Note: the PDK is modified. The flow below ran on ASAP7 with modified .lib files, in which the cells' delays, pin capacitances and power were randomly rescaled. The results are therefore not those of the original ASAP7. The other PDK files (.lef, .gds, wire RC) are unchanged.

## src/rtl/lvds_pkg.sv

```systemverilog
// Shared constants for the 4-lane DDR I/Q LVDS link (transmit and receive sides).
package lvds_pkg;

  // Default word width and the frame geometry derived from it.
  localparam int WORDWIDTH_DEF   = 12;
  localparam int SLOTS           = WORDWIDTH_DEF / 2;
  localparam int FCLK_HIGH_SLOTS = SLOTS / 2;

  // Lane indices, identical on both ends of the link.
  localparam int NUM_LANES = 4;
  localparam int DR0       = 0;
  localparam int DR1       = 1;
  localparam int DI0       = 2;
  localparam int DI1       = 3;

  // Clock cycles per frame for a given word width (two bits per lane per DCLK period).
  function automatic int slots_of(input int wordwidth);
    return wordwidth / 2;
  endfunction

endpackage

```

## src/rtl/lvds_tx_lane.sv

```systemverilog
// One serial data lane: parallel load on the frame load edge, LSB-first shift out.
module lvds_tx_lane #(
  parameter int W = 6
) (
  input  logic         clk_i,
  input  logic         rst_ni,
  input  logic         load_i,
  input  logic [W-1:0] data_i,
  output logic         bit_o
);

  logic [W-1:0] sh_q, sh_d;
  logic         bit_q, bit_d;

  // Next state: a load presents bit 0 immediately and keeps the rest for later slots.
  always_comb begin
    // NOTE: every signal assigned here gets a default first, so no path can infer a latch.
    sh_d  = sh_q >> 1;
    bit_d = sh_q[0];
    if (load_i) begin
      sh_d  = data_i >> 1;
      bit_d = data_i[0];
    end
  end

  // Shift register and registered lane output.
  always_ff @(posedge clk_i or negedge rst_ni) begin
    // NOTE: state is updated with non-blocking assignments so every flop samples pre-edge values.
    if (!rst_ni) begin
      sh_q  <= '0;
      bit_q <= 1'b0;
    end else begin
      sh_q  <= sh_d;
      bit_q <= bit_d;
    end
  end

  assign bit_o = bit_q;

endmodule

```

## src/rtl/lvds_tx.sv

```systemverilog
// Fabric LVDS source-synchronous serializer: one R/I pair per frame on four DDR lanes
// with bit clock and frame clock, fed through a one-entry valid/ready buffer.
module lvds_tx
  import lvds_pkg::*;
#(
  parameter int                   WORDWIDTH = WORDWIDTH_DEF,
  parameter logic [WORDWIDTH-1:0] IDLE_R    = '0,
  parameter logic [WORDWIDTH-1:0] IDLE_I    = '0
) (
  input  logic                 i_clk,
  input  logic                 i_rst_n,
  input  logic                 i_en,
  input  logic                 i_valid,
  output logic                 o_ready,
  input  logic [WORDWIDTH-1:0] i_data_R,
  input  logic [WORDWIDTH-1:0] i_data_I,
  output logic                 o_lvds_dclk,
  output logic                 o_lvds_fclk,
  output logic                 o_lvds_dr0,
  output logic                 o_lvds_dr1,
  output logic                 o_lvds_di0,
  output logic                 o_lvds_di1,
  output logic                 o_frame_start,
  output logic                 o_underrun
);

  localparam int              NSLOTS    = slots_of(WORDWIDTH);
  localparam int              HALF      = WORDWIDTH / 2;
  localparam int              FCLK_HI   = NSLOTS / 2;
  localparam int              SW        = (NSLOTS > 1) ? $clog2(NSLOTS) : 1;
  localparam logic [SW-1:0]   LAST_SLOT = SW'(NSLOTS - 1);

  // Slot counter and registered clock/flag outputs.
  logic [SW-1:0] slot_q, slot_d;
  logic          dclk_q, dclk_d;
  logic          fclk_q, fclk_d;
  logic          fs_q, fs_d;
  logic          ur_q, ur_d;

  // One-entry holding buffer.
  logic                 full_q, full_d;
  logic [WORDWIDTH-1:0] hold_r_q, hold_i_q;

  logic                 load;
  logic                 handshake;
  logic                 take_held;
  logic [WORDWIDTH-1:0] word_r, word_i;
  logic [HALF-1:0]      lane_word [NUM_LANES];
  logic [NUM_LANES-1:0] lane_bit;

  assign load      = (slot_q == LAST_SLOT);
  assign handshake = i_valid & ~full_q;
  assign take_held = load & i_en & full_q;
  assign o_ready   = ~full_q;

  // Frame sequencing: next slot, clocks for that slot, buffer flag and load-edge pulses.
  always_comb begin
    slot_d = load ? '0 : slot_q + 1'b1;
    dclk_d = slot_d[0];
    fclk_d = (slot_d < SW'(FCLK_HI));
    fs_d   = load;
    ur_d   = load & i_en & ~full_q;
    full_d = full_q;
    if (take_held) begin
      full_d = 1'b0;
    end else if (handshake) begin
      // A handshake on an empty load edge only fills the buffer; there is no bypass.
      full_d = 1'b1;
    end
  end

  // Word presented to the lanes on the load edge, split into per-lane halves.
  always_comb begin
    word_r = take_held ? hold_r_q : IDLE_R;
    word_i = take_held ? hold_i_q : IDLE_I;
    lane_word[DR0] = word_r[HALF-1:0];
    lane_word[DR1] = word_r[WORDWIDTH-1:HALF];
    lane_word[DI0] = word_i[HALF-1:0];
    lane_word[DI1] = word_i[WORDWIDTH-1:HALF];
  end

  // Control state; the counter resets to the last slot so the first edge enters slot 0.
  always_ff @(posedge i_clk or negedge i_rst_n) begin
    if (!i_rst_n) begin
      slot_q <= LAST_SLOT;
      dclk_q <= 1'b0;
      fclk_q <= 1'b0;
      fs_q   <= 1'b0;
      ur_q   <= 1'b0;
      full_q <= 1'b0;
    end else begin
      slot_q <= slot_d;
      dclk_q <= dclk_d;
      fclk_q <= fclk_d;
      fs_q   <= fs_d;
      ur_q   <= ur_d;
      full_q <= full_d;
    end
  end

  // Holding register payload, captured on a handshake.
  always_ff @(posedge i_clk) begin
    // NOTE: payload has no reset; full_q alone decides whether it is meaningful.
    if (handshake) begin
      hold_r_q <= i_data_R;
      hold_i_q <= i_data_I;
    end
  end

  for (genvar g = 0; g < NUM_LANES; g++) begin : g_lane
    lvds_tx_lane #(.W(HALF)) u_lane (
      .clk_i  (i_clk),
      .rst_ni (i_rst_n),
      .load_i (load),
      .data_i (lane_word[g]),
      .bit_o  (lane_bit[g])
    );
  end

  assign o_lvds_dclk   = dclk_q;
  assign o_lvds_fclk   = fclk_q;
  assign o_lvds_dr0    = lane_bit[DR0];
  assign o_lvds_dr1    = lane_bit[DR1];
  assign o_lvds_di0    = lane_bit[DI0];
  assign o_lvds_di1    = lane_bit[DI1];
  assign o_frame_start = fs_q;
  assign o_underrun    = ur_q;

endmodule

```

## config.mk

```make
export PLATFORM = asap7
export DESIGN_NAME = lvds_tx
export DESIGN_NICKNAME = d
export VERILOG_FILES = /design/src/rtl/lvds_pkg.sv /design/src/rtl/lvds_tx_lane.sv /design/src/rtl/lvds_tx.sv
export SDC_FILE = /design/constraint.sdc
export NUM_CORES = 1
export LEC_CHECK = 0
export BUFFER_PORTS_ARGS = -buffer_cell BUFx2_ASAP7_75t_R
export CELL_PAD_IN_SITES_DETAIL_PLACEMENT = 1
export CELL_PAD_IN_SITES_GLOBAL_PLACEMENT = 1
export CORE_ASPECT_RATIO = 1.25
export CORE_MARGIN = 1
export CORE_UTILIZATION = 42
export CORNER = TC
export CTS_CLUSTER_DIAMETER = 30
export DETAILED_ROUTE_END_ITERATION = 8
export GPL_TIMING_DRIVEN = 0
export PLACE_DENSITY = 0.87
export SLEW_MARGIN = 30
export SYNTH_ARGS = -nofsm -noshare
export SYNTH_HDL_FRONTEND = slang
export SYNTH_SLANG_ARGS = --single-unit
export TC_NLDM_LIB_FILES = /design/modified/asap7sc7p5t_AO_RVT_TT_nldm_211120.lib /design/modified/asap7sc7p5t_INVBUF_RVT_TT_nldm_220122.lib /design/modified/asap7sc7p5t_OA_RVT_TT_nldm_211120.lib /design/modified/asap7sc7p5t_SIMPLE_RVT_TT_nldm_211120.lib /design/modified/asap7sc7p5t_SEQ_RVT_TT_nldm_220123.lib
```

## constraint.sdc

```tcl
# times in ps, capacitances in fF
create_clock -name i_clk -period 150 [get_ports i_clk]
set_input_delay 30 -clock i_clk [delete_from_list [all_inputs] [get_ports i_clk]]
set_output_delay 30 -clock i_clk [all_outputs]
set_load 10 [all_outputs]
```

## asap7_excerpts/config.mk

```make
# From asap7/config.mk (excerpt)
# A value set with ?= is a default, which the design's own settings replace.
export DONT_USE_CELLS          = *x1p*_ASAP7* *xp*_ASAP7*
export DONT_USE_CELLS          += SDF* ICG*
export IO_PLACER_H             ?= M4
export IO_PLACER_V             ?= M5
export PLACE_DENSITY ?= 0.60
export MIN_ROUTING_LAYER       ?= M2
export MIN_CLK_ROUTING_LAYER   ?= M4
export MAX_ROUTING_LAYER       ?= M7
```

## asap7_excerpts/tech.lef

```lef
# From asap7/lef/asap7_tech_1x_201209.lef (excerpt)
LAYER M1
  TYPE ROUTING ;
  DIRECTION VERTICAL ;
  PITCH 0.036 ;
  WIDTH 0.018 ;
END M1
LAYER M2
  TYPE ROUTING ;
  DIRECTION HORIZONTAL ;
  WIDTH 0.018 ;
  PITCH 0.045 0.036 ;
END M2
LAYER M3
  TYPE ROUTING ;
  DIRECTION VERTICAL ;
  PITCH 0.036 ;
  WIDTH 0.018 ;
END M3
LAYER M4
  TYPE ROUTING ;
  DIRECTION HORIZONTAL ;
  PITCH 0.048 ;
  WIDTH 0.024 ;
END M4
LAYER M5
  TYPE ROUTING ;
  DIRECTION VERTICAL ;
  PITCH 0.048 ;
  WIDTH 0.024 ;
END M5
LAYER M6
  TYPE ROUTING ;
  DIRECTION HORIZONTAL ;
  PITCH 0.064 ;
  WIDTH 0.032 ;
END M6
LAYER M7
  TYPE ROUTING ;
  DIRECTION VERTICAL ;
  PITCH 0.064 ;
  WIDTH 0.032 ;
  TYPE ROUTING ;
  DIRECTION VERTICAL ;
END M7
# From asap7/lef/asap7sc7p5t_28_R_1x_220121a.lef (excerpt)
SITE asap7sc7p5t
  CLASS CORE ;
  SIZE 0.054 BY 0.270 ;
END asap7sc7p5t
```

## asap7_excerpts/setRC.tcl

```tcl
# From asap7/setRC.tcl (excerpt)
# kohm/um and fF/um, for estimates until the routed wires are extracted.
set_layer_rc -layer M2 -resistance 4.62311E-02 -capacitance 1.84542E-01
set_layer_rc -layer M3 -resistance 3.63251E-02 -capacitance 1.53955E-01
set_layer_rc -layer M4 -resistance 2.03083E-02 -capacitance 1.89434E-01
set_layer_rc -layer M5 -resistance 1.93005E-02 -capacitance 1.71593E-01
set_layer_rc -layer M6 -resistance 1.18619E-02 -capacitance 1.76146E-01
set_layer_rc -layer M7 -resistance 1.25311E-02 -capacitance 1.47030E-01
set_wire_rc -signal -resistance 3.23151E-02 -capacitance 1.73323E-01
set_wire_rc -clock -resistance 5.13971E-02 -capacitance 1.44549E-01
```

## asap7_excerpts/modified/cells.lib

```liberty
/* Modified .lib (not the original ASAP7 values) */
/* An excerpt, not the whole library; the values are the modified ones that the flow read. Cells:
   for some kinds of gate, the type with the most instances after synthesis of the first run. It
   also covers part of the worst setup path after synthesis of the first run. Some of that path's
   arcs have their delay table, with only the index points near the path's slews and loads. Where
   several tables fit an arc's edges, the slowest sets its delay; tables that set no delay on this
   path are left out. Further tables are examples, with their first few index points only. All files
   have the units and conditions of the first. Other cells, attributes and tables are omitted. */
/* /design/modified/asap7sc7p5t_AO_RVT_TT_nldm_211120.lib (modified) */
library (asap7sc7p5t_AO_RVT_TT_nldm_211120) {
  delay_model : table_lookup;
  capacitive_load_unit (1,ff);
  leakage_power_unit : "1pW";
  time_unit : "1ps";
  voltage_unit : "1V";
  nom_voltage : 0.7;
  lu_table_template (delay_template_7x7_x1) {
    variable_1 : input_net_transition;
    variable_2 : total_output_net_capacitance;
  }
  cell (AO21x1_ASAP7_75t_R) {
    area : 0.08748;
    leakage_power () {
      value : 124.973;
    }
    pin (Y) {
      direction : output;
      function : "(A1 * A2) + (B)";
      timing () {
        related_pin : "B";
        timing_sense : positive_unate;
        timing_type : combinational;
        when : "(!A1 * A2)";
        cell_rise (delay_template_7x7_x1) {
          index_1 ("5, 10");
          index_2 ("0.72, 1.44");
          values ( \
            "11.5512, 14.1423", \
            "13.0323, 15.6285" \
          );
        }
      }
    }
    pin (A1) {
      direction : input;
      capacitance : 0.656109;
    }
    pin (A2) {
      direction : input;
      capacitance : 0.672624;
    }
    pin (B) {
      direction : input;
      capacitance : 0.67347;
    }
  }
}
/* /design/modified/asap7sc7p5t_INVBUF_RVT_TT_nldm_220122.lib (modified) */
library (asap7sc7p5t_INVBUF_RVT_TT_nldm_211120) {
  lu_table_template (delay_template_7x7_x1) {
    variable_1 : input_net_transition;
    variable_2 : total_output_net_capacitance;
  }
  cell (BUFx2_ASAP7_75t_R) {
    area : 0.0729;
    leakage_power () {
      value : 145.976;
    }
    pin (Y) {
      direction : output;
      function : "A";
      timing () {
        related_pin : "A";
        timing_sense : positive_unate;
        timing_type : combinational;
        cell_fall (delay_template_7x7_x1) {
          index_1 ("10, 20, 40");
          index_2 ("5.76, 11.52");
          values ( \
            "19.6568, 26.3351", \
            "22.0907, 28.8394", \
            "26.7069, 33.4121" \
          );
        }
      }
    }
    pin (A) {
      direction : input;
      capacitance : 0.566336;
    }
  }
  cell (INVx1_ASAP7_75t_R) {
    area : 0.04374;
    leakage_power () {
      value : 28.1373;
    }
    pin (Y) {
      direction : output;
      function : "!A";
      timing () {
        related_pin : "A";
        timing_sense : negative_unate;
        timing_type : combinational;
        cell_rise (delay_template_7x7_x1) {
          index_1 ("5, 10, 20");
          index_2 ("0.72, 1.44, 2.88");
          values ( \
            "5.94015, 8.46348, 13.3949", \
            "7.48145, 9.98967, 14.8891", \
            "9.97015, 13.131, 18.2016" \
          );
        }
      }
    }
    pin (A) {
      direction : input;
      capacitance : 0.719116;
    }
  }
}
/* /design/modified/asap7sc7p5t_OA_RVT_TT_nldm_211120.lib (modified) */
library (asap7sc7p5t_OA_RVT_TT_nldm_211120) {
  lu_table_template (delay_template_7x7_x1) {
    variable_1 : input_net_transition;
    variable_2 : total_output_net_capacitance;
  }
  power_lut_template (power_template_7x7_x1) {
    variable_1 : input_transition_time;
    variable_2 : total_output_net_capacitance;
  }
  cell (OAI21x1_ASAP7_75t_R) {
    area : 0.11664;
    leakage_power () {
      value : 148.49;
    }
    pin (Y) {
      direction : output;
      function : "(!A1 * !A2) + (!B)";
      timing () {
        related_pin : "A1";
        timing_sense : negative_unate;
        timing_type : combinational;
        cell_rise (delay_template_7x7_x1) {
          index_1 ("5, 10");
          index_2 ("0.72, 1.44, 2.88");
          values ( \
            "10.125, 12.9178, 18.4605", \
            "11.6116, 14.4325, 20.0101" \
          );
        }
      }
      internal_power () {
        related_pin : "B";
        when : "(!A1 * A2)";
        rise_power (power_template_7x7_x1) {
          index_1 ("5, 10");
          index_2 ("0.72, 1.44");
          values ( \
            "0.574627, 0.580799", \
            "0.557889, 0.569067" \
          );
        }
      }
    }
    pin (A1) {
      direction : input;
      capacitance : 0.978912;
    }
    pin (A2) {
      direction : input;
      capacitance : 0.838197;
    }
    pin (B) {
      direction : input;
      capacitance : 1.10061;
    }
  }
}
/* /design/modified/asap7sc7p5t_SIMPLE_RVT_TT_nldm_211120.lib (modified) */
library (asap7sc7p5t_SIMPLE_RVT_TT_nldm_211120) {
  lu_table_template (delay_template_7x7_x1) {
    variable_1 : input_net_transition;
    variable_2 : total_output_net_capacitance;
  }
  power_lut_template (power_template_7x7_x1) {
    variable_1 : input_transition_time;
    variable_2 : total_output_net_capacitance;
  }
  cell (AND2x2_ASAP7_75t_R) {
    area : 0.08748;
    pin (Y) {
      direction : output;
      function : "(A * B)";
      timing () {
        related_pin : "A";
        timing_sense : positive_unate;
        timing_type : combinational;
        cell_fall (delay_template_7x7_x1) {
          index_1 ("40, 80");
          index_2 ("1.44, 2.88");
          values ( \
            "28.8542, 31.7355", \
            "37.8086, 40.9026" \
          );
        }
      }
    }
    pin (A) {
      direction : input;
      capacitance : 0.478493;
    }
    pin (B) {
      direction : input;
      capacitance : 0.521059;
    }
  }
  cell (AND3x1_ASAP7_75t_R) {
    area : 0.08748;
    leakage_power () {
      value : 53.4028;
    }
    pin (Y) {
      direction : output;
      function : "(A * B * C)";
    }
    pin (A) {
      direction : input;
      capacitance : 0.583857;
    }
    pin (B) {
      direction : input;
      capacitance : 0.547485;
    }
    pin (C) {
      direction : input;
      capacitance : 0.546767;
    }
  }
  cell (NAND2x1_ASAP7_75t_R) {
    area : 0.08748;
    leakage_power () {
      value : 85.7614;
    }
    pin (Y) {
      direction : output;
      function : "(!A) + (!B)";
      timing () {
        related_pin : "A";
        timing_sense : negative_unate;
        timing_type : combinational;
        cell_rise (delay_template_7x7_x1) {
          index_1 ("5, 10, 20");
          index_2 ("0.72, 1.44, 2.88");
          values ( \
            "6.64134, 8.53843, 12.2386", \
            "7.7392, 9.69856, 13.3864", \
            "10.0804, 12.0029, 15.7364" \
          );
        }
      }
    }
    pin (A) {
      direction : input;
      capacitance : 0.772343;
    }
    pin (B) {
      direction : input;
      capacitance : 0.772458;
    }
  }
  cell (NOR2x1_ASAP7_75t_R) {
    area : 0.08748;
    leakage_power () {
      value : 67.2915;
    }
    pin (Y) {
      direction : output;
      function : "(!A * !B)";
      timing () {
        related_pin : "B";
        timing_sense : negative_unate;
        timing_type : combinational;
        cell_rise (delay_template_7x7_x1) {
          index_1 ("10, 20");
          index_2 ("0.72, 1.44");
          values ( \
            "6.31374, 8.27411", \
            "7.98064, 10.2864" \
          );
        }
      }
    }
    pin (A) {
      direction : input;
      capacitance : 0.781061;
    }
    pin (B) {
      direction : input;
      capacitance : 0.7934;
    }
  }
  cell (OR5x1_ASAP7_75t_R) {
    area : 0.11664;
    leakage_power () {
      value : 50.7026;
    }
    pin (Y) {
      direction : output;
      function : "(A) + (B) + (C) + (D) + (E)";
      timing () {
        related_pin : "A";
        timing_sense : positive_unate;
        timing_type : combinational;
        cell_rise (delay_template_7x7_x1) {
          index_1 ("5, 10, 20");
          index_2 ("0.72, 1.44, 2.88");
          values ( \
            "16.8721, 20.1736, 26.2368", \
            "18.6384, 21.9137, 27.9591", \
            "22.0142, 25.265, 31.2883" \
          );
        }
      }
      internal_power () {
        related_pin : "E";
        rise_power (power_template_7x7_x1) {
          index_1 ("5, 10");
          index_2 ("0.72, 1.44");
          values ( \
            "0.0833763, 0.0866765", \
            "0.0818077, 0.0849742" \
          );
        }
      }
    }
    pin (A) {
      direction : input;
      capacitance : 0.475328;
    }
    pin (B) {
      direction : input;
      capacitance : 0.432094;
    }
    pin (C) {
      direction : input;
      capacitance : 0.430566;
    }
    pin (D) {
      direction : input;
      capacitance : 0.431145;
    }
    pin (E) {
      direction : input;
      capacitance : 0.465468;
    }
  }
  cell (TIEHIx1_ASAP7_75t_R) {
    area : 0.04374;
    leakage_power () {
      value : 0.964516;
    }
    pin (H) {
      direction : output;
      function : "1";
    }
  }
}
/* /design/modified/asap7sc7p5t_SEQ_RVT_TT_nldm_220123.lib (modified) */
library (asap7sc7p5t_SEQ_RVT_TT_nldm_220123) {
  lu_table_template (delay_template_7x7) {
    variable_1 : input_net_transition;
    variable_2 : total_output_net_capacitance;
  }
  power_lut_template (passive_power_template_7x1) {
    variable_1 : input_transition_time;
  }
  cell (DFFASRHQNx1_ASAP7_75t_R) {
    area : 0.37908;
    leakage_power () {
      value : 187.561;
    }
    pin (QN) {
      direction : output;
      function : "IQN";
      timing () {
        related_pin : "CLK";
        timing_sense : non_unate;
        timing_type : rising_edge;
        cell_fall (delay_template_7x7) {
          index_1 ("5, 10");
          index_2 ("5.76, 11.52, 23.04");
          values ( \
            "53.2259, 67.4916, 93.0844", \
            "54.3672, 68.636, 94.2262" \
          );
        }
      }
    }
    pin (CLK) {
      direction : input;
      capacitance : 0.481415;
      internal_power () {
        when : "(!D * !RESETN * !SETN * !QN)";
        rise_power (passive_power_template_7x1) {
          index_1 ("5, 10");
          values ( \
            "0.38984, 0.385598" \
          );
        }
      }
    }
    pin (D) {
      direction : input;
      capacitance : 0.584146;
    }
    pin (RESETN) {
      direction : input;
      capacitance : 0.769382;
    }
    pin (SETN) {
      direction : input;
      capacitance : 1.12263;
    }
    ff (IQN,IQNN) {
      clear : "!SETN";
      clocked_on : "CLK";
      next_state : "!D";
      preset : "!RESETN";
    }
  }
}
```

# results with the modified .lib
Yosys cells after proc, flatten, opt, wreduce, memory -nomap -nowiden
Index checks and enable logic that the tools add are counted.

storage, ports and cells
  logic and storage cells = 38
  input port bits = 28
  output and inout bits = 9
  bits in registers = 60

operators by class
  reductions and logical operators = 1
  equality and inequality tests = 1
  add/sub/neg operators = 1
  multiplexer cells = 13
  bitwise operators = 5
  magnitude comparators = 1

operators by type and width
  kind                 count
  $mux 12              2
  $mux 5               4
  $mux 1               6
  $and 1x1->1          4
  $add 3x1->3 const B  1
  $eq 3x3->1 const B   1
  $lt 3x2->1 const B   1
  $mux 3               1
  $reduce_bool 2->1    1
  $not 1->1            1

Logic depth before layout (Yosys ltp)
Gate-level depths: netlist of the first run.

  depth in word-level cells = 5
  gate-level depth with buffers = 5
  gate-level depth less buffers = 3

Hierarchy
Synthesis of the first run repeated with hierarchy kept, for this count alone.

unflattened totals
  cell total of the unflattened synthesis = 213
  area, all modules = 33.986 sq um

modules (own cells, without submodules)
  module        cells an instance  area an instance (sq um)  sequential area each (sq um)  times used
  lvds_tx       133                20.106                    10.031                        1
  lvds_tx_lane  20                 3.470                     2.274                         4

Worst setup path before layout of the first run
No wires, ideal clock.

  path type = register -> register
  start point = register full_q
  end point = register hold_r_q[0]
  arrival time = 169.9 ps
  setup time = 11.5 ps
  path slack = -31.4 ps
  required time = 138.5 ps
  clock period less this slack = 181.4 ps
  buffers on the path = 2
  cell stages (with the launch flop) = 6
  path through = DFFASRHQNx1 > AND2x2 > BUFx2 > BUFx2 > NOR2x1 > AO21x1

between the ends
  cells in the longest elaborated chain, start to end = 2

ends and longest elaborated chain
  element                 RTL line        source
  from (decl)             lvds_tx.sv:41   logic full_q, full_d;
  from (signal assigned)  lvds_tx.sv:97   full_q <= full_d;
  $not 1->1               lvds_tx.sv:52   assign handshake = i_valid & ~full_q;
  $and 1x1->1             lvds_tx.sv:52
  to (signal assigned)    lvds_tx.sv:105  hold_r_q <= i_data_R;
  to (decl)               lvds_tx.sv:42   logic [WORDWIDTH-1:0] hold_r_q, hold_i_q;

Every way passes these cells.
A chain may end at the register's enable or synchronous reset.

Worst setup path after layout of the first run
  start point = register slot_q[0]
  end point = register g_lane[2].u_lane.sh_q[2]

between the ends
  cells in the longest elaborated chain, start to end = 5

ends and longest elaborated chain
  element                       RTL line            source
  from (decl)                   lvds_tx.sv:34       logic [SW-1:0] slot_q, slot_d;
  from (signal assigned)        lvds_tx.sv:92       slot_q <= slot_d;
  $eq 3x3->1 (*)                lvds_tx.sv:51       assign load = (slot_q == LAST_SLOT);
  $and 1x1->1 (2 in a row)      lvds_tx.sv:53       assign take_held = load & i_en & full_q;
  $mux 12                       lvds_tx.sv:75       word_i = take_held ? hold_i_q : IDLE_I;
  $mux 5 (*)                    lvds_tx_lane.sv:20  if (load_i) begin
  net g_lane[2].u_lane.sh_d[2]  lvds_tx_lane.sv:12  logic [W-1:0] sh_q, sh_d;
  to (signal assigned)          lvds_tx_lane.sv:30  sh_q <= '0;
  to (signal assigned)          lvds_tx_lane.sv:33  sh_q <= sh_d;
  to (decl)                     lvds_tx_lane.sv:12

The timed path passes the listed nets; every way through them passes the cells marked *.

Cells and area after synthesis of the first run, for the excerpt's cell types
cells by type
  cell                          count  area of all instances (sq um)
  DFFASRHQNx1                   32     12.131
  NOR2x1                        23     2.012
  AO21x1                        21     1.837
  OAI21x1                       20     2.333
  OR5x1                         20     2.333
  INVx1                         13     0.569
  BUFx2                         12     0.875
  NAND2x1                       7      0.612
  AND3x1                        4      0.350
  AND2x2                        1      0.087
  TIEHIx1                       1      0.044
  types not in the excerpt (5)  35     8.296
  total                         189    31.478

Cell delays on the worst setup path before layout of the first run
No wires, ideal clock.

launch
  path type = register -> register
  clock arrival at the launching flip-flop = 0.0 ps

arcs
  cell         arc      edge in and out  input transition (ps)  fanout  load capacitance (fF)  cell delay (ps)  arrival at the output (ps)
  DFFASRHQNx1  CLK->QN  rise->fall       0.0                    8       13.40                  70.5             70.5
  AND2x2       A->Y     fall->fall       68.4                   2       1.13                   34.6             105.1
  BUFx2        A->Y     fall->fall       10.1                   10      7.46                   21.7             126.7
  BUFx2        A->Y     fall->fall       20.1                   10      6.84                   23.4             150.1
  NOR2x1       B->Y     fall->rise       18.8                   1       0.67                   7.6              157.7
  AO21x1       B->Y     rise->rise       8.9                    1       0.58                   12.2             169.9

at the end point
  arrival time = 169.9 ps
  required time = 138.5 ps
  path slack = -31.4 ps

# results with the modified .lib
==> results of run 1 <==
final cells by class:
class | count | area (um^2)
buffer | 14 | 1.71
sequential | 56 | 19.1
inverter | 13 | 0.598
clock buffer | 8 | 0.627
timing repair buffer | 43 | 3.37
tie | 32 | 1.40
tap | 70 | 2.04
fill | 482 | 33.0
multi-input combinational | 105 | 10.6
placed cells by master (no fill, tap or decap):
cell,n
AND3x1_ASAP7_75t_R,3
TIEHIx1_ASAP7_75t_R,32
OR4x2_ASAP7_75t_R,1
AO21x1_ASAP7_75t_R,21
DFFHQNx1_ASAP7_75t_R,24
DFFASRHQNx1_ASAP7_75t_R,32
OR5x1_ASAP7_75t_R,20
BUFx3_ASAP7_75t_R,14
BUFx4f_ASAP7_75t_R,2
OR2x6_ASAP7_75t_R,1
NOR2x1_ASAP7_75t_R,23
INVx1_ASAP7_75t_R,11
BUFx6f_ASAP7_75t_R,4
NAND2x1_ASAP7_75t_R,6
OAI21x1_ASAP7_75t_R,20
INVx2_ASAP7_75t_R,2
NAND2x2_ASAP7_75t_R,1
AND3x2_ASAP7_75t_R,1
BUFx2_ASAP7_75t_R,43
OA21x2_ASAP7_75t_R,7
AND2x2_ASAP7_75t_R,1
BUFx12f_ASAP7_75t_R,2
logic make-up after synthesis:
group	after synthesis	synth area share, %
AND/OR/NAND/NOR	57	18.1
AO/OA/AOI/OAI	48	15.5
other	1	0.139
flip-flops	56	60.8
buffers and inverters	27	5.51
sequential cells by signal, indices dropped and copies added, names as in the netlist:
signal,flops
slot_q,3
hold_i_q,12
hold_r_q,12
o_lvds_fclk,1
o_lvds_dclk,1
full_q,1
g_lane.u_lane.bit_o,4
o_frame_start,1
o_underrun,1
g_lane.u_lane.sh_q,20
metal layers:
metal	vias up	GRT usage (%)	routed length [um]
M1	782	-	-
M2	1140	13.4	216
M3	87	14.4	316
M4	24	1.87	33
M5	0	2.34	19
M6	0	0	0
M7	-	0	0
final timing paths:
| check | start | endpoint | slack, ps | cells past startpoint |
|---|---|---|---|---|
| max in group asynchronous | i_rst_n | slot_q[2]$_DFF_PN1_ | 102 | 1 |
| max | slot_q[0]$_DFF_PN1_ | g_lane[2].u_lane.sh_q[2]$_DFF_PN0_ | -10 | 4 |
| max reg2reg | slot_q[0]$_DFF_PN1_ | g_lane[2].u_lane.sh_q[2]$_DFF_PN0_ | -10 | 4 |
| min reg2reg | g_lane[3].u_lane.sh_q[2]$_DFF_PN0_ | g_lane[3].u_lane.sh_q[1]$_DFF_PN0_ | 30 | 1 |
| min in group asynchronous | i_rst_n | g_lane[2].u_lane.bit_o$_DFF_PN0_ | 8 | 1 |
| min | i_data_R[10] | hold_r_q[10]$_DFFE_PP_ | 2 | 2 |
critical path: stages, from the launching register on:
cell	delay [ps]
DFFASRHQNx1_ASAP7_75t_R	47
OR2x6_ASAP7_75t_R	32
BUFx6f_ASAP7_75t_R	14
OR5x1_ASAP7_75t_R	41
OAI21x1_ASAP7_75t_R	10
what timing repair did:
item,4_1_cts,5_1_grt
hold buffers,0,2
hold endpoints to repair,0,2
pin swaps,19,0
setup buffers,4,1
resized for setup,6,10
endpoints found under the setup margin,27,40
per-stage QoR:
stage	setup TNS (ps)	hold WS, ps	setup slack, ps	power, mW
finish	-189	2.12	-10.2	1.00
global route	-275	-0.245	-14.3	1.03
CTS	-165	1.12	-8.84	1.00
detailed placement	-613	33.1	-30.1	0.818
global placement	-563	32.8	-26.8	0.815
floorplan	-670	12.4	-21.8	0.782
power by group:
group          switching [mW]  leakage [nW]  total (mW)  internal (mW)
logic                  0.0669          17.8       0.144         0.0776
clock network           0.135         0.657       0.203         0.0676
registers              0.0287          6.90       0.657          0.629
==> results.md, run 1 <==
- The run finished, with violations left.
- The final reports fail on setup timing.
- The share of the synthesized area in the top cell type is 38.5%.
- The count of buffers from port buffering is 36.
- The via count is 2033.
- Headroom to the max-slew limit came out at 68.0%.
- Setup violations remaining at the end of the flow were counted as 26.
- The count of antenna diodes in the layout is 0.
- The area of the die is about 110 um^2.
- The share of the core filled with cells is 54.5%.
- Counting flops with an async set or reset pin after synthesis yields a share of 57.1%.
- The path type of the worst min-delay path is in -> reg.
- Across the run, the number of max-cap violations was 0.
- For this design the static power due to leakage is 25.3 nW.
- Across every metal layer, demand over resource in global routing totals under 10%.
- The top cell type by total area after synthesis is DFFASRHQNx1_ASAP7_75t_R.
- The total count of max-transition violations in the final report is 0.
- The share of final-layout standard cells stronger than drive strength 1 is 29.2%.
- Dividing the detail-routed via count by the number of cells gives about 6.0.
- The critical path is of the reg -> reg type.
- The number of global-route vias before repair is 2056.
- In this run the number of H-tree levels came out at 2.
- The die is 9.74 um wide.
- The global placer's final weighted congestion is 0.550.
- Across the routed clock network, the largest skew measured is about 5.4 ps.
- The synthesized netlist cell count is 189.
- The final hold violation count is 0.
- Yosys attributes the largest share of cell area to DFFASRHQNx1_ASAP7_75t_R, DFFHQNx1_ASAP7_75t_R, OAI21x1_ASAP7_75t_R.
- The synthesized netlist contains 16 unique library cells.
- At the pin with the least slew margin, the transition time is 102 ps.
- For this configuration, the core starts out at a cell density of 43.4%.
- The remaining number of nets flagged by the antenna check after routing is 0.
- The placed instance count is around 330.
- The routed wire length per instance is 1.72 um.
- The total congestion overflow is 0.
- 37 I/O pins were placed.
- The clock tree from TritonCTS is built.
- After layout, the worst path uses 107% of the clock period.
- STA puts the critical path data required time at 176 ps.
- The detailed router finished its first iteration with 40 violations.
- The clock root buffer is BUFx2_ASAP7_75t_R.
- The flop and latch count out of synthesis is 56.
- The clock edge transition at the registers on the reported setup and hold paths is 35 ps.
- Static timing analysis puts the maximum clock frequency at between 6000 and 7000 MHz.
- The number of optimization iterations in the first detailed-route pass is 2.
- In the routed design, unresolved DRC markers number 0.
- The smallest clock period supported by the final layout is computed as 160 ps.
- Across the VDD grid, the largest voltage drop is around 5.3 mV.
- The region available for standard cell placement spans 72.5 um^2.
- The cell area after technology mapping is 31.5 um^2.
- The clock reaches the later pin of the worst-skew pair after 40 ps.
- Summing the sequential cell areas from Yosys gives about three fifths of the chip area.
- The clock passes through at most 2 buffers.
- The non-filler instance count after layout is 341.
- The placed instance area is 38.0 um^2.
- The most used flip-flop cell after synthesis is DFFASRHQNx1_ASAP7_75t_R.
- Yosys instantiated no cell more often than DFFASRHQNx1_ASAP7_75t_R.
- The clock buffer count from CTS is 5.
- The net count of the finished layout is approximately 300.
- The data arrival time of the worst path is 186 ps.
- Counting instances in the post-synthesis netlist gives the leading cell types as DFFASRHQNx1_ASAP7_75t_R, DFFHQNx1_ASAP7_75t_R, NOR2x1_ASAP7_75t_R.
- Entering global routing, the biggest net connects 33 pins.
- In this run the power density over the cells is between 20000 and 30000 nW/um^2.
- For this run, the number of Yosys warnings is 1.
- The number of sinks handled by clock tree synthesis is 56.
- After floorplanning, the core was divided into 35 placement rows.
- Detailed placement ended at an HPWL of 416 um.
- After synthesis, the mean cell area works out to 0.167 um^2.
- The nature of the critical path startpoint is a flop.
- In this run the worst path has a maximum fanout of 10.
- Measured along the y axis, the die boundary spans between 10 and 15 um.
- The wire length of the first global-routing pass is 964 um.
- Across all setup checks in the final design, the least slack found is -10.2 ps.
- Setup repair after global routing could not meet its margin everywhere.
- The post-detailed-routing wire length is just under 600 um.
- With fillers left out, the area of the finished cells amounts to around 40 um^2.
- The area growth from synthesis to final layout is 25.5%.
- The nature of the critical path endpoint is a flop.
No activity file was read; power rests on OpenSTA's default activity.
==> run 2, diff against run 1 <==
--- a/config.mk
+++ b/config.mk
@@ -5,6 +5,7 @@
 export SDC_FILE = /design/constraint.sdc
 export NUM_CORES = 1
 export LEC_CHECK = 0
+export ABC_AREA = 1
 export BUFFER_PORTS_ARGS = -buffer_cell BUFx2_ASAP7_75t_R
 export CELL_PAD_IN_SITES_DETAIL_PLACEMENT = 1
 export CELL_PAD_IN_SITES_GLOBAL_PLACEMENT = 1
# results with the modified .lib
==> run 2 against run 1 <==
  * The run now ends clean
  * Utilization fell by 2.3 points
  * Clock-buffer cell count unchanged
  * Total power rose by 60%
  * Hold slack better by 4.7 ps
  * Sequential cell count unchanged
==> results.md, run 2 <==
- The biggest area contributor in the post-synthesis netlist is DFFASRHQNx1_ASAP7_75t_R.
- Entering global routing, the biggest net connects 33 pins.
- The pre-antenna-repair detailed-routing pass consisted of 2 iterations.
- The most repeated cell in the gate-level netlist after synthesis is NAND2x1_ASAP7_75t_R.
- The wire length of the first global-routing pass is between 800 and 900 um.
- The routed layout has 1953 vias.
- The maximum count of clock buffers along a single path is 2.
- The share of the core filled with cells is between 50 and 60%.
- Ranked by flip-flop count, first place goes to g_lane.u_lane.sh_q.
- STA puts the critical path data arrival time at approximately 110 ps.
- In this run the biggest area consumer among cell types represents 35.9% of the synthesized area.
- The library cells used most frequently in the layout, excluding fill and tap cells, are NAND2x1_ASAP7_75t_R, BUFx2_ASAP7_75t_R, DFFASRHQNx1_ASAP7_75t_R, TIEHIx1_ASAP7_75t_R, INVx1_ASAP7_75t_R.
- By area the synthesized netlist is led by DFFASRHQNx1_ASAP7_75t_R, DFFHQNx1_ASAP7_75t_R, NAND2x1_ASAP7_75t_R.
- At the pin with the least slew margin, the transition time is 107 ps.
- The count of buffers from port buffering is 36.
- The clock tree from TritonCTS is built.
- 0 antenna diodes ended up in the layout.
- The clock buffer count from CTS is 5.
- The worst setup path is launched from a flop.
- The area growth from synthesis to final layout is 20.1%.
- Clock latency on the worst-skew pair, taken at its later pin, is 40 ps.
- The post-route fraction of the period consumed by the critical path is 96.2%.
- The largest registers in the layout are g_lane.u_lane.sh_q: 20 flops, hold_i_q: 12 flops, hold_r_q: 12 flops.
- The total congestion overflow is 0.
- Setup repair after global routing left no endpoint under its margin.
- The area of all placed cells without fillers is 40.6 um^2.
- Final hold analysis gives a worst-case slack of approximately 6.8 ps.
- STA classifies the critical path endpoint as an output pin.
- The tightest min-delay check is of the in -> async type.
- Synthesis handed over a netlist of around 230 instances.
- In the final routing, the length of wire on M2 measures around 200 um.
- The data required time at the worst endpoint is 120 ps.
- The worst register-to-register path begins at slot_q[0]$_DFF_PN1_.
- The detailed router finished its first iteration with 24 violations.
- IR analysis of the VDD net gives a maximum drop of 8.03 mV.
- The overall die width is 10.0 um.
- In this run the remaining antenna-violating nets after routing total 0.
- The start point of the critical path is g_lane[0].u_lane.bit_o$_DFF_PN0_.
- The largest fanout on the critical path is 1.
- The core region area is 77.7 um^2.
- The final period demand of the worst path is about 140 ps.
- The flop and latch count out of synthesis is 56.
- In this run the static leakage power is 24.1 nW.
- The flip-flop count of the largest register after layout is 20.
- For this run, design rule violations remaining after detail routing come to 0.
- Among all flip-flop cells after synthesis, the most frequent one is DFFASRHQNx1_ASAP7_75t_R.
- The share of synthesized registers carrying an async set or reset is approximately 57%.
- Detailed routing placed a total of between 40 and 50 um of wire on M4.
- The number of core rows is 36.
- Derived from the worst setup path, the maximum achievable clock frequency is 6930 MHz.
- The layout has 537 filler cells.
- The number of library cell types mapped by synthesis is 19.
- The global placer's final weighted congestion is 0.499.
- The critical path endpoint is o_lvds_dr0.
- The final hold violation count came to 0.
- The cts-stage hold buffer count is 0.
- The overall fraction of global-route tracks in use is around 5.7%.
- The total count of max-transition violations in the final report came to 0.
- The headroom to the max-slew limit is 66.5%.
- Dividing the detail-routed wire length by the instance count gives 1.42 um.
- The H-tree was split into 2 levels.
- The share of final-layout standard cells stronger than drive strength 1 is 28.6%.
- The number of global-route vias before repair is around 2000.
- The effective utilization at floorplan is 43.5%.
- The wire-length estimate of the detail-placed layout is 398 um.
- The clock arrives with 4.83 ps of skew.
- The number of nets in the final layout is 328.
- Detailed routing placed a total of roughly 270 um of wire on M3.
- The die boundary height is between 10 and 15 um.
- The total I/O pin count is 37.
- After synthesis the cells add up to 33.8 um^2.
- The area of the die is 121 um^2.
- The critical register-to-register path endpoint is g_lane[0].u_lane.sh_q[3]$_DFF_PN0_.
- After detailed routing, the number of vias per cell comes to 5.24.
- For this run, the number of Yosys warnings is 1.
- The type of the worst setup path is reg -> out.
- In the synthesized netlist, the cells that appear most often are NAND2x1_ASAP7_75t_R, DFFASRHQNx1_ASAP7_75t_R, INVx1_ASAP7_75t_R.
- Wires add up to between 500 and 600 um.
- The number of sinks handled by clock tree synthesis is 56.
- The total power per unit cell area is 39500 nW/um^2.
- The flow ran to the end, and the final reports show no timing, DRC or antenna violations.
- The final count of negative-setup-slack endpoints is 0.
- The placed instance area is 39.9 um^2.
- The reported max-cap violation count is 0.
- After layout, the design draws a total of roughly 1.6 mW.
- The share of the yosys chip area belonging to registers is 56.6%.
- The clock edge transition at the registers on the reported setup and hold paths is 34 ps.
- The clock root buffer is BUFx2_ASAP7_75t_R.
- The library cell used most frequently in the layout, excluding fill and tap cells, is NAND2x1_ASAP7_75t_R.
- The worst reg-to-reg path cell count is 6.
- The average instance in the mapped netlist occupies between 0.15 and 0.2 um^2.
- The reg-to-reg setup timing slack is 9 ps.
## run 2: power by group
part           total (mW)  internal [mW]  switching (mW)
combinational       0.465          0.281           0.185
sequential          0.945          0.873          0.0714
clock               0.193         0.0613           0.131
total                1.60           1.22           0.387
## run 2: layout make-up
class	instances	area [um^2]	area share, %
flip-flops and latches	56	19.1	47.1
clock buffers	8	0.583	1.44
repair buffers	37	2.74	6.76
inverters	31	1.36	3.34
multi-input cells	125	12.0	29.6
plain buffers	12	1.27	3.13
well taps	72	2.10	5.17
tie cells	32	1.40	3.45
## run 2: worst min-delay path by stage
stage                                               to  slack, ps  cells after the start
detailed placement  g_lane[0].u_lane.sh_q[4]$_DFF_PN0_         35                      1
CTS                              hold_r_q[2]$_DFFE_PP_          8                      2
finish                           o_lvds_dclk$_DFF_PN0_          7                      1
global route                     hold_r_q[8]$_DFFE_PP_          6                      2
global placement    g_lane[2].u_lane.sh_q[4]$_DFF_PN0_         35                      1
floorplan                          slot_q[0]$_DFF_PN1_         12                      0
## run 2: worst max-delay path, cell delays in order, from the launching register on
cell and delay [ps]:
DFFASRHQNx1_ASAP7_75t_R 41, INVx1_ASAP7_75t_R 8, BUFx2_ASAP7_75t_R 25
## run 2: cell families after synthesis
group	after synthesis	synth area share (%)
XOR/XNOR	1	0.475
AND/OR/NAND/NOR	78	22.0
buffers and inverters	43	7.77
flip-flops	56	56.6
AO/OA/AOI/OAI	46	13.0
other	1	0.129
## run 2: routing by layer
layer	share of wire (%)	vias up	track usage, %
M2	37	1067	11.6
M4	7.9	19	2.39
M6	0	0	0
M3	51	69	12.1
M1	-	798	-
M7	0	-	0
M5	3.8	0	1.97
## run 2: metrics by stage
| step | setup slack (ps) | TNS (ps) | cells |
|---|---|---|---|
| after floorplan | -6.34 | -92.9 | 256 |
| after global placement | 13.4 | 0 | 364 |
| after detailed placement | 11.6 | 0 | 364 |
| after CTS | 4.15 | 0 | 372 |
| after global routing | 0.211 | 0 | 373 |
| final | 5.74 | 0 | 373 |
## run 2: what timing repair did
item	CTS	global route
setup endpoints to repair	0	7
endpoints found under the hold margin	0	0
setup buffers	0	1
gates resized for setup	0	2
==> run 3, diff against run 2 <==
--- a/config.mk
+++ b/config.mk
@@ -11,12 +11,12 @@
 export CELL_PAD_IN_SITES_GLOBAL_PLACEMENT = 1
 export CORE_ASPECT_RATIO = 1.25
 export CORE_MARGIN = 1
-export CORE_UTILIZATION = 42
+export CORE_UTILIZATION = 30
 export CORNER = TC
 export CTS_CLUSTER_DIAMETER = 30
 export DETAILED_ROUTE_END_ITERATION = 8
 export GPL_TIMING_DRIVEN = 0
-export PLACE_DENSITY = 0.87
+export PLACE_DENSITY = 0.69
 export SLEW_MARGIN = 30
 export SYNTH_ARGS = -nofsm -noshare
 export SYNTH_HDL_FRONTEND = slang
# results with the modified .lib
==> run 3 against run 2 <==
  * Critical endpoint is now o_ready
  * Critical path depth shrank 1
  * Cell count grew 3.5%
  * Register-to-register slack is essentially flat
  * Global-route usage shrank 1.2 points
  * Critical path type unchanged
  * First-iteration DRC count grew 100%
  * Via count grew 0.20%
==> results.md, run 3 (synthesized netlist as in run 2, its figures left out) <==
- The most common cell after layout, fill and taps aside is NAND2x1_ASAP7_75t_R.
- The clock buffer count from CTS is 5.
- STA classifies the critical path startpoint as a flop.
- The reported max-cap violation count is 0.
- Combinational cells account for between 20% and 30% of the total power.
- The final critical path takes up 95.0% of the cycle.
- The library cells used most frequently in the layout, excluding fill and tap cells, are NAND2x1_ASAP7_75t_R, BUFx2_ASAP7_75t_R, DFFASRHQNx1_ASAP7_75t_R, TIEHIx1_ASAP7_75t_R, INVx1_ASAP7_75t_R.
- OpenSTA, run right after detailed placement, puts the worst setup slack at approximately 13 ps.
- In this run the power spent charging and discharging nets is 0.391 mW.
- The total routed wire length on the M2 layer is about 230 um.
- The clock edge transition at the registers on the reported setup and hold paths is between 20 and 25 ps.
- The proportion of total power due to net switching is between 20% and 30%.
- The logic depth of the worst setup path including buffers is 1.
- The reg-to-reg setup timing slack is 11 ps.
- The routed design uses 276 um of M3 wire.
- For the pin with the worst max-slew slack, the measured transition is roughly 110 ps.
- The die covers 159 um^2.
- For this design the static power due to leakage is 24.0 nW.
- The clock tree from TritonCTS is built.
- In this run the worst setup path begins at full_q$_DFFE_PN0P_.
- The final layout contains routed wiring with a total length of 562 um.
- IR analysis of the VDD net gives a maximum drop of ~9.7 mV.
- The number of gates resized after CTS was 0.
- Final hold analysis gives a worst-case slack of 9.68 ps.
- Headroom to the max-slew limit came out at 66.7%.
- Using the TritonRoute via totals, the vias-per-cell ratio works out to 5.07.
- Of the cells placed in the final design, the portion with a size suffix greater than 1 is 28.3%.
- The via count is roughly 2000.
- The data arrival time of the worst path is 113 ps.
- In this run the vertical extent of the chip is 13.9 um.
- After detailed routing, the number of remaining DRC violations is 0.
- The wire length of the first global-routing pass is 920 um.
- The overall die width is 11.5 um.
- The final hold violation count was 0.
- The data required time at the worst endpoint is 120 ps.
- The final worst clock skew is ~4.1 ps.
- The latest clock arrival within the worst-skew pair is 41 ps.
- The total congestion overflow is 0.
- In this run the critical register-to-register path is launched from slot_q[0]$_DFF_PN1_.
- The register with the highest flop count is g_lane.u_lane.sh_q.
- The area growth from synthesis to layout is 21.3%.
- The number of optimization iterations in the first detailed-route pass is 4.
- The routed wire length per instance is 1.46 um.
- The maximum count of clock buffers along a single path is 2.
- For this design, the slowest cell found on the critical path is DFFASRHQNx1_ASAP7_75t_R.
- CTS built an H-tree with a depth of 2.
- The cell family contributing the most delay on the critical path is flip-flops.
- The critical register-to-register path endpoint is g_lane[0].u_lane.sh_q[1]$_DFF_PN0_.
- The clock network accounts for 13.6% of the total power.
- The layout has 686 filler cells.
- For the finished layout, the period the worst path requires is between 100 and 150 ps.
- The placed wire-length estimate is 397 um.
- Dividing total power by cell area gives a power density of 39800 nW/um^2.
- The area taken by flip-flops and latches is 19.1 um^2.
- The routed design uses 36 um of M4 wire.
- After floorplanning, the core was sized to cover approximately 110 um^2.
- The startpoint identified for the worst hold timing path is i_data_I[4].
- The end of the worst hold path is hold_i_q[4]$_DFFE_PP_.
- The total count of max-transition violations in the final report came to 0.
- For this run, the post-layout net count is approximately 330.
- Once the clock tree was built, the setup fixing pass inserted 0 buffers.
- In this design, the stage delay of the slowest critical-path cell is 45 ps.
- The remaining number of nets flagged by the antenna check after routing is 0.
- In the final layout, the multi-input gates occupy approximately 12 um^2.
- The flow ran to the end, and the final reports show no timing, DRC or antenna violations.
- The repair_antennas step left the layout with diodes totalling 0.
- The initial utilization of the core area, before any placement, comes to 30.8%.
- Routability-driven placement finished with a final weighted congestion of between 0.4 and 0.5.
- The register with the most flip-flops in the layout has 20 of them.
- The worst path buffer plus inverter count is 1.
- Measured in cells, the most critical reg-to-reg path has a length of 6.
- 37 I/O pins were placed.
- The count of cells along the worst hold path is 2.
- After clock tree synthesis, the flow added hold-fix buffers numbering 0.
- CTS saw 56 sinks.
- The count of buffers added on input and output ports is 36.
- The cell internal power dissipation is 1.24 mW.
- The number of global-route vias before repair is 2046.
- By startpoint and endpoint, the worst setup path is classified as reg -> out.
- In this run the worst path has a maximum fanout of 2.
- The largest net degree at the start of global routing is 33.
- Registers are responsible for 58.0% of the overall power.
- The number of violations reported at the end of detailed-routing iteration 0 is 49.
- In the final layout, the registers with the most flip-flops are g_lane.u_lane.sh_q: 20 flops, hold_i_q: 12 flops, hold_r_q: 12 flops.
- The final count of negative-setup-slack endpoints is 0.
- For this run, the top clock speed supported by timing is 7010 MHz.
- The post-route worst setup slack is 7.44 ps.
- The nature of the critical path endpoint is an output pin.
- After floorplanning, the core was divided into 43 placement rows.
- The tree is rooted in a BUFx4_ASAP7_75t_R.
- The overall fraction of global-route tracks in use is 4.56%.
- The critical path goes through BUFx2.
- The path type of the worst min-delay path is in -> reg.
- Setup repair after global routing left no endpoint under its margin.
==> run 3: layout make-up <==
type,instances,share of cell area (%)
inverters,31,3.31
flip-flops and latches,56,46.7
well taps,86,6.12
repair buffers,36,6.40
clock inverters,1,0.142
tie cells,32,3.41
plain buffers,12,3.09
clock buffers,7,1.60
multi-input cells,125,29.3
==> run 3: per-layer routing <==
| metal | GRT usage (%) | share of wire [%] | vias to the layer above |
|---|---|---|---|
| M5 | 1.91 | 3.9 | 0 |
| M4 | 1.81 | 6.4 | 20 |
| M2 | 9.39 | 40 | 1076 |
| M1 | - | - | 796 |
| M7 | 0 | 0 | - |
| M3 | 9.26 | 49 | 65 |
| M6 | 0 | 0 | 0 |
==> run 3: through the flow <==
step	area [um^2]	std cells	power (mW)	TNS (ps)	util, %
after global routing	41.0	386	1.68	0	37.4
after global placement	40.3	378	1.43	0	36.7
after floorplan	35.2	256	1.37	-92.9	-
after detailed placement	40.3	378	1.44	0	36.7
after CTS	41.0	386	1.65	0	37.4
final	41.0	386	1.63	0	37.4
==> run 3: worst max path at each step <==
stage                                    endpoint  slack [ps]
2_1_floorplan               hold_i_q[0]$_DFFE_PP_          -6
3_3_place_gp   g_lane[2].u_lane.sh_q[0]$_DFF_PN0_          14
3_5_place_dp   g_lane[2].u_lane.sh_q[0]$_DFF_PN0_          13
4_1_cts                                   o_ready           6
5_1_grt                                o_lvds_dr1           2
6_report                                  o_ready           7
==> run 3: power by group through the flow <==
stage	Combinational, mW	Sequential (mW)	Clock (mW)
2_1_floorplan	0.403	0.970	0
3_3_place_gp	0.464	0.968	0
3_5_place_dp	0.468	0.969	0
4_1_cts	0.469	0.949	0.229
5_1_grt	0.488	0.956	0.240
6_report	0.465	0.947	0.222
